File: src/rtl/vmem_scan.sv
// vmem_scan: CPU-written 8x8 row memory driving a row-scanned LED matrix.
// Define VMEM_DBUF_EN for front/back row banks that exchange at the frame wrap.
module vmem_scan #(
  parameter int SCAN_DIV     = 1000,
  parameter int BLANK_CYCLES = 2
) (
  input  logic        clock,
  input  logic        reset,
  input  logic [15:0] mem_addr,
  input  logic        vmem_we,
  input  logic [7:0]  vmem_din,
  output logic [7:0]  row_sel,
  output logic [7:0]  col_data,
  output logic        frame_tick,
  output logic        swap_pending
);

  localparam logic [15:0] DIV_LAST = 16'(SCAN_DIV - 1);
  localparam logic [15:0] BLANK_N  = 16'(BLANK_CYCLES);

  typedef enum logic {BLANK, SHOW} state_t;

  state_t      state, state_next;
  logic [15:0] presc, presc_next;
  logic [2:0]  row, row_next;
  logic        presc_wrap, frame_wrap;
  logic        row_wr;
  logic [7:0]  front_row;
  logic [7:0]  col_next;
  logic        unused_addr;

  assign unused_addr = ^mem_addr[15:4];

  assign presc_wrap = (presc == DIV_LAST);
  assign presc_next = presc_wrap ? 16'd0 : presc + 16'd1;
  assign row_next   = presc_wrap ? row + 3'd1 : row;
  assign frame_wrap = presc_wrap && (row == 3'd7);
  assign row_wr     = vmem_we && !mem_addr[3];

  // Scan FSM: the BLANK->SHOW transition is the latch point, so the byte is
  // taken from the registers before any write landing on the same edge.
  always_ff @(posedge clock) begin
    if (reset) state <= BLANK;
    else       state <= state_next;
  end

  always_comb begin
    state_next = BLANK;
    col_next   = 8'h00;
    if (presc_next >= BLANK_N) begin
      state_next = SHOW;
      col_next   = (state == BLANK) ? front_row : col_data;
    end
  end

  // Counters and registered outputs, all aligned to the post-edge scan position.
  always_ff @(posedge clock) begin
    if (reset) begin
      presc      <= 16'd0;
      row        <= 3'd0;
      row_sel    <= 8'h01;
      col_data   <= 8'h00;
      frame_tick <= 1'b1;
    end else begin
      presc      <= presc_next;
      row        <= row_next;
      row_sel    <= 8'h01 << row_next;
      col_data   <= col_next;
      frame_tick <= (presc_next == 16'd0) && (row_next == 3'd0);
    end
  end

`ifdef VMEM_DBUF_EN
  logic [7:0] bank [2][8];
  logic       bank_sel;
  logic       swap_req;

  assign swap_req  = vmem_we && mem_addr[3] && vmem_din[0];
  assign front_row = bank[bank_sel][row];

  // CPU always writes the back bank; a pending swap is honoured at the frame wrap.
  always_ff @(posedge clock) begin
    if (reset) begin
      for (int i = 0; i < 8; i++) begin
        bank[0][i] <= 8'h00;
        bank[1][i] <= 8'h00;
      end
      bank_sel     <= 1'b0;
      swap_pending <= 1'b0;
    end else begin
      if (row_wr) bank[~bank_sel][mem_addr[2:0]] <= vmem_din;
      if (frame_wrap && swap_pending) begin
        bank_sel     <= ~bank_sel;
        swap_pending <= 1'b0;
      end else if (swap_req) begin
        swap_pending <= 1'b1;
      end
    end
  end
`else
  logic [7:0] rows [8];

  assign front_row    = rows[row];
  assign swap_pending = 1'b0;

  always_ff @(posedge clock) begin
    if (reset) begin
      for (int i = 0; i < 8; i++) rows[i] <= 8'h00;
    end else if (row_wr) begin
      rows[mem_addr[2:0]] <= vmem_din;
    end
  end

  logic unused_frame;
  assign unused_frame = frame_wrap;
`endif

endmodule

File: config.mk
export PLATFORM = ihp-sg13g2
export DESIGN_NAME = vmem_scan
export DESIGN_NICKNAME = d
export VERILOG_FILES = /design/src/rtl/vmem_scan.sv
export SDC_FILE = /design/constraint.sdc
export NUM_CORES = 1
export LEC_CHECK = 0
export BUFFER_PORTS_ARGS = -buffer_cell sg13g2_buf_2
export CORE_UTILIZATION = 49
export DETAILED_ROUTE_END_ITERATION = 10
export PLACE_DENSITY = 0.77
export SYNTH_ARGS = -nofsm -noshare
export SYNTH_HDL_FRONTEND = slang
export SYNTH_SLANG_ARGS = --single-unit
File: constraint.sdc
create_clock -name clock -period 3.35 [get_ports clock]
set_clock_uncertainty 0.05 [all_clocks]
set_input_delay 0.335 -clock clock [delete_from_list [all_inputs] [get_ports clock]]
set_output_delay 0.335 -clock clock [all_outputs]
set_load 0.05 [all_outputs]
==> results.yml, run 1 <==
routing:
  drt_first_pass_iters: 4
  wire_per_inst_um: 22.91
  route.antenna.remaining_nets: 0
  vias: 3737
  detailroute.wirelength.metal4_um: 291
  routed_wirelength_um: 15150
  drt_drc_violations_left: 0
  detail_route.iter0.violations: 153
  detail_route.wirelength.metal2_um: 8484
  routed_via_density: 5.654
  detailroute.wirelength.metal3_um: 6354
outcome:
  status: "finished, violations left"
  failing_checks: "fanout limit"
clock_network:
  cts_bufs_inserted: 17
  cts_resized: 0
  cts-root-to-sink-buffers: 2
  clk-insertion-delay-late_ps: 290
  cts_setup_buffers: 0
  cts_hold_repair.buffers: 0
  cts_tree: "built"
  clk_pin_slew_worst_paths_ps: 30
  cts.htree.levels: 4
  numClockSinks: 101
  cts_root_buf: "buf_8"
synthesis:
  yosys.cell_types.count: 39
  synth_simple_gate_area_share: 0.2031
  synth_area_leaders: "dfrbpq_1, nand2_1, mux4_1, mux2_1, o21ai_1"
  post_synth_mux_area_share: 0.1110
  synth-seq-cells: 101
  mappedNetlistArea_sq_um: 9575
  synth_ff_type: "dfrbpq_1"
  synth-xor-area-share: 0.02577
  synth_cells: 523
  netlist.top_cell.by_area: "dfrbpq_1"
  synth_largest_type_area_fraction: 0.5168
  post_synthesis_mean_instance_area_sq_um: 18.31
  compound_gate_portion_of_the_synthesized_area: 0.06821
  synth_comb_area_leader: "simple AND/OR/NAND/NOR gates"
  synth-warning-count: 1
  yosysSeqAreaShare: 0.5168
placement:
  place.detailed.hpwl_um: 11520
  pre_cts_ws_ps: 1497
  io_buffers: 31
  gpl.final_weighted_congestion: 0.4838
timing:
  rsz0062_at_grt: "false"
  finalSetupViolCount: 0
  final_hold_violating_endpoints: 0
  min_period_over_period: 0.5626
  setup-tns-final_ps: 0
  timing.fmax_ghz: 0.5306
  layout_min_cycle_time_ps: 1885
  final_critical_path_setup_slack_ps: 1465
  drv_slew: 0
  maxSlewHeadroom: 0.8438
  tightestPinTransition_ps: 391.7
  pins_over_their_fanout_limit: 1
final_layout:
  n_fill_cell: 988
  n_antenna_cell: 0
  design.final.nets: 679
  layout-drive-gt1-share: 0.08623
  area_delta_synth_final_pct: 14.59
  final_core_util: 0.5792
floorplan:
  num_io_pins: 45
  dieWidth_um: 174.8
  chipHeight_um: 174.8
  start_util: 0.5055
  die-area_sq_um: 30550
  tap_cells: 0
  core_sq_um: 18940
  rows: 36
min_path:
  timing.hold.worst.class: "primary input to flop"
  holdPathEnd: "rows[6][3]"
  hp-start: "vmem_din[3]"
  holdPathStages: 3
worst_setup_path:
  critical-path-max-stage-delay_ps: 350
  worstSetupPathType: "flop to flop"
  worstPathCellList: "nand4_1, nor4_2, mux2_1, nor3_1, and4_1, buf_1, nor3_1"
  critPathCaptureType: "flop"
  timing.rr.end: "col_data[4]"
  timing.critical_path.slowest_stage_cell: "nand4_1"
  worst_setup_path_start_kind: "flop"
  critPathMostFrequentCell: "nor3_1"
  ff2ff_path_depth: 7
  critical_path_peak_fanout: 8
  timing.critical_path.required_ps: 3470
  timing.reg2reg.setup_slack_ps: 1470
  data_arrival_at_the_endpoint_of_the_critical_path_ps: 2010
  cp-startpoint: "presc[6]"
  worst_r2r_startpoint: "presc[6]"
global_route:
  global_route.usage.total: 0.07112
  antenna_found_initial: 0
  grt_max_degree: 17
  first_global_vias: 3918
  grt_first_pass_wirelength_um: 25130
  global_route.overflow_total: 0
power:
  max-vdd-ir-drop_uv: 2863
  static-leakage-power_nw: 555.5
  power-per-cell-area_nw_per_um2: 256.2
run:
  max_capacitance_violation_total: 0
[layout by cell type, fill, tap and decap left out, types with 2 or more instances in the layout]
cell and instances:
tiehi 101, nor3_1 19, buf_2 31, or3_1 2, nor2b_1 28, and4_1 2
a21oi_1 19, mux2_1 25, inv_1 18, and3_1 2, nor4_1 2, nor2_2 2
mux4_1 16, dfrbpq_1 101, nand2b_1 10, xor2_1 8, a22oi_1 2, or2_1 4
buf_1 34, xnor2_1 9, nand4_1 6, nand3_1 8, nor2_1 29, and2_1 7
buf_16 16, nor4_2 2, o21ai_1 46, nand2_1 102
[how the worst max path moves through the flow]
| stage | to | slack (ps) | depth (start not counted) |
|---|---|---|---|
| after detailed placement | col_data[4] | 1500 | 7 |
| after global placement | col_data[3] | 1540 | 7 |
| after floorplan | col_data[0] | 1920 | 8 |
| final | col_data[4] | 1470 | 7 |
| after global routing | col_data[4] | 1320 | 7 |
| after CTS | col_data[3] | 1470 | 7 |
[layer usage]
metal	part of all wire	GRT usage	vias to the layer above
Metal2	0.56	0.1884	1662
Metal1	-	-	2009
Metal4	0.019	0	3
Metal3	0.42	0.1057	63
Metal5	0.00092	0	-
[stage by stage]
step	hold slack (ps)	instance area, sq um	power, W	cells
finish	205.8	10970	0.002810	661
floorplan	227.1	10300	0.001722	623
global placement	237.9	10160	0.001736	633
detailed placement	241.6	10160	0.001738	633
global route	186.5	10970	0.002881	661
CTS	191.3	10970	0.002826	661
[final cells by class]
class	instances	area, sq um	share of cell area
Tie cell	102	740.3	0.06747
Clock buffer	17	749.3	0.06830
Timing Repair Buffer	65	528.0	0.04812
Inverter	7	38.10	0.003473
Clock inverter	11	59.88	0.005457
Sequential cell	101	4948	0.4510
Multi-Input combinational cell	358	3908	0.3562
[worst max-delay path, delay by kind of cell (launching register included)]
| family | cells | cell delay [ps] |
|---|---|---|
| mux | 1 | 240 |
| simple gates | 5 | 1040 |
| buf+inv | 1 | 180 |
| flops | 1 | 270 |
[state kept, by name, indices dropped and copies added, names as in the netlist]
name and count:
rows 64, presc 16, col_data 8, row_sel 8, row 3, frame_tick 1
state 1
[synthesized netlist by cell type (2+ instances only)]
| cell type | count |
|---|---|
| or3_1 | 2 |
| nor4_1 | 2 |
| a21oi_1 | 19 |
| xor2_1 | 8 |
| nor2b_1 | 28 |
| inv_1 | 7 |
| nand3_1 | 8 |
| mux2_1 | 25 |
| buf_8 | 10 |
| buf_1 | 37 |
| or2_1 | 4 |
| buf_2 | 3 |
| buf_16 | 2 |
| and4_1 | 2 |
| nand2_1 | 102 |
| nor2_1 | 29 |
| a22oi_1 | 2 |
| nand4_1 | 6 |
| nor2_2 | 2 |
| o21ai_1 | 46 |
| buf_4 | 3 |
| and3_1 | 2 |
| nand2b_1 | 10 |
| nor4_2 | 2 |
| mux4_1 | 16 |
| dfrbpq_1 | 101 |
| nor3_1 | 19 |
| and2_1 | 7 |
| xnor2_1 | 9 |
[cell families (layout without fill, tap and decap cells)]
family	after synthesis	after routing
flip-flops	101	101
other	2	102
AO/OA/AOI/OAI	70	70
multiplexers	41	41
XOR/XNOR	17	17
buffers and inverters	62	100
AND/OR/NAND/NOR	230	230
[power by group]
| group | switching, W | internal, W |
|---|---|---|
| clock | 0.000360 | 0.000724 |
| sequential | 0.00000628 | 0.00165 |
| combinational | 0.0000504 | 0.0000206 |
| total | 0.000417 | 0.00239 |
(Power assumes the default switching activity.)
==> inputs of run 2 (changes only) <==
Settings changed: PLACE_DENSITY 0.77 to 0.8.
Clock period 3.35 ns to 1.6 ns, I/O delays scaled along.
==> results.yml, run 2 (synthesis gave the netlist of run 1 again) <==
routing:
  vias: 3855
  detailroute.wirelength.metal4_um: 311
  drt_first_pass_iters: 4
  detailroute.wirelength.metal3_um: 6793
  route.antenna.remaining_nets: 0
  wire_per_inst_um: 22.65
  routed_wirelength_um: 15540
  routed_via_density: 5.620
  drt_drc_violations_left: 0
  detail_route.iter0.violations: 180
  detail_route.wirelength.metal2_um: 8431
  top_layer_used: "Metal4"
global_route:
  first_global_vias: 4104
  grt_max_degree: 17
  antenna_found_initial: 0
  global_route.overflow_total: 0
  grt_first_pass_wirelength_um: 25770
  global_route.usage.total: 0.07247
placement:
  post-place-cells: 652
  io_buffers: 31
  detailed_place.area_sq_um: 10330
  gpl.final_weighted_congestion: 0.4825
  pre_cts_ws_ps: 60.02
  place.detailed.hpwl_um: 11540
timing:
  finalSetupViolCount: 0
  maxSlewHeadroom: 0.8802
  final_critical_path_setup_slack_ps: 106.3
  min_period_over_period: 0.9336
  setup-tns-final_ps: 0
  final_hold_violating_endpoints: 0
  drv_slew: 0
  tightestPinTransition_ps: 300.4
  timing.fmax_ghz: 0.6695
  pins_over_their_fanout_limit: 1
  layout_min_cycle_time_ps: 1494
worst_setup_path:
  worstSetupEndpoint: "col_data[5]"
  timing.reg2reg.setup_slack_ps: 110
  critPathMostFrequentCell: "nor3_1"
  worst_r2r_startpoint: "presc[0]"
  cp-startpoint: "presc[0]"
  critical-path-max-stage-delay_ps: 240
  timing.critical_path.slowest_stage_cell: "dfrbpq_1"
  timing.critical_path.max_delay_family: "simple AND/OR/NAND/NOR gates"
  worstPathCellList: "nand4_1, nor4_2, mux2_1, nor3_1, and4_1, buf_4, nor3_1"
  worst_setup_path_start_kind: "flop"
  ff2ff_path_depth: 7
  timing.rr.end: "col_data[5]"
  worstSetupPathType: "flop to flop"
  critical_path_peak_fanout: 8
  cell_depth_of_the_worst_setup_path: 7
  data_arrival_at_the_endpoint_of_the_critical_path_ps: 1620
  timing.critical_path.required_ps: 1720
  path_buf_inv: 1
  critPathCaptureType: "flop"
power:
  internal_power_w: 0.005016
  pwr-share-seq: 0.590
  static-leakage-power_nw: 552.1
  combPwrFrac: 0.026
  max-vdd-ir-drop_uv: 7525
  power-per-cell-area_nw_per_um2: 524.9
  power.net_switching_w: 0.0008592
  power.switching_fraction: 0.1462
  clkPwrFrac: 0.384
clock_network:
  numClockSinks: 101
  cts-root-to-sink-buffers: 2
  cts_bufs_inserted: 17
  clk-insertion-delay-late_ps: 300
  cts_root_buf: "buf_8"
  cts_hold_repair.buffers: 0
  cts.htree.levels: 4
  cts_tree: "built"
  clk_pin_slew_worst_paths_ps: 30
final_layout:
  finish.cell_count_without_fillers: 686
  largest_register: "rows"
  n_fill_cell: 941
  largestRegisters: "rows: 64 flops, presc: 16 flops"
  most_frequent_standard_cell_in_the_layout_excluding_fill_and_tap_cells: "nand2_1"
  layout_common_cells: "nand2_1, dfrbpq_1, tiehi"
  design.final.nets: 704
  fin_area_sq_um: 11190
  area_delta_synth_final_pct: 16.90
  largest_reg_flops: 64
  n_antenna_cell: 0
  layout-drive-gt1-share: 0.09475
floorplan:
  tap_cells: 0
  rows: 36
  num_io_pins: 45
  start_util: 0.5055
  dieWidth_um: 174.8
  chipHeight_um: 174.8
  die-area_sq_um: 30550
  core_sq_um: 18940
run:
  max_capacitance_violation_total: 0
min_path:
  timing.hold.worst.class: "primary input to flop"
outcome:
  status: "finished, violations left"
  failing_checks: "fanout limit"
## run 2: what timing repair did
action / CTS / global route
setup buffers: 0 / 6
hold endpoints to repair: 0 / 0
resized for setup: 0 / 3
setup endpoints to repair: 0 / 9
## run 2: layer usage
| metal | up-vias | GRT usage |
|---|---|---|
| Metal1 | 2053 | - |
| Metal3 | 70 | 0.1141 |
| Metal4 | 0 | 0 |
| Metal2 | 1732 | 0.1836 |
| Metal5 | - | 0 |
## run 2: worst min-delay path by stage
stage	start	end	slack (ps)	cells after the start
after global routing	reset	presc[1]	9	2
after floorplan	rows[4][0]	rows[4][0]	230	2
after global placement	rows[7][0]	rows[7][0]	240	2
after CTS	vmem_din[5]	rows[7][5]	20	3
final	reset	presc[1]	10	2
after detailed placement	rows[2][1]	rows[2][1]	240	2
## run 2: metrics by stage
stage / hold slack [ps] / utilization / power, W
after global placement: 235.8 / 0.5452 / 0.003640
final: 13.13 / 0.5909 / 0.005875
after CTS: 15.83 / 0.5879 / 0.005903
after global routing: 8.816 / 0.5909 / 0.006025
after floorplan: 227.1 / - / 0.003605
after detailed placement: 240.0 / 0.5452 / 0.003645
## run 2: worst register-to-register path: cells and delay by family (launching register included)
family,cells,stage delay (ps)
buffers and inverters,1,130
DFF,1,240
muxes,1,210
and+or+nand+nor,5,760
## run 2: area by class of cell
cell class              instances  area [sq um]  share of cell area
multi-input cells             358          3910              0.3493
repair buffers                 90         747.5             0.06679
flip-flops and latches        101          4948              0.4421
tie cells                     102         740.3             0.06614
inverters                       7         38.10            0.003404
clock inverters                11         59.88            0.005349
clock buffers                  17         749.3             0.06695
## run 2: power by group through the flow
stage | Sequential [W] | Combinational, W | Clock, W
5_1_grt | 0.00347 | 0.000176 | 0.00238
3_5_place_dp | 0.00350 | 0.000149 | 0
2_1_floorplan | 0.00349 | 0.000112 | 0
6_report | 0.00347 | 0.000155 | 0.00225
4_1_cts | 0.00346 | 0.000151 | 0.00229
3_3_place_gp | 0.00350 | 0.000145 | 0
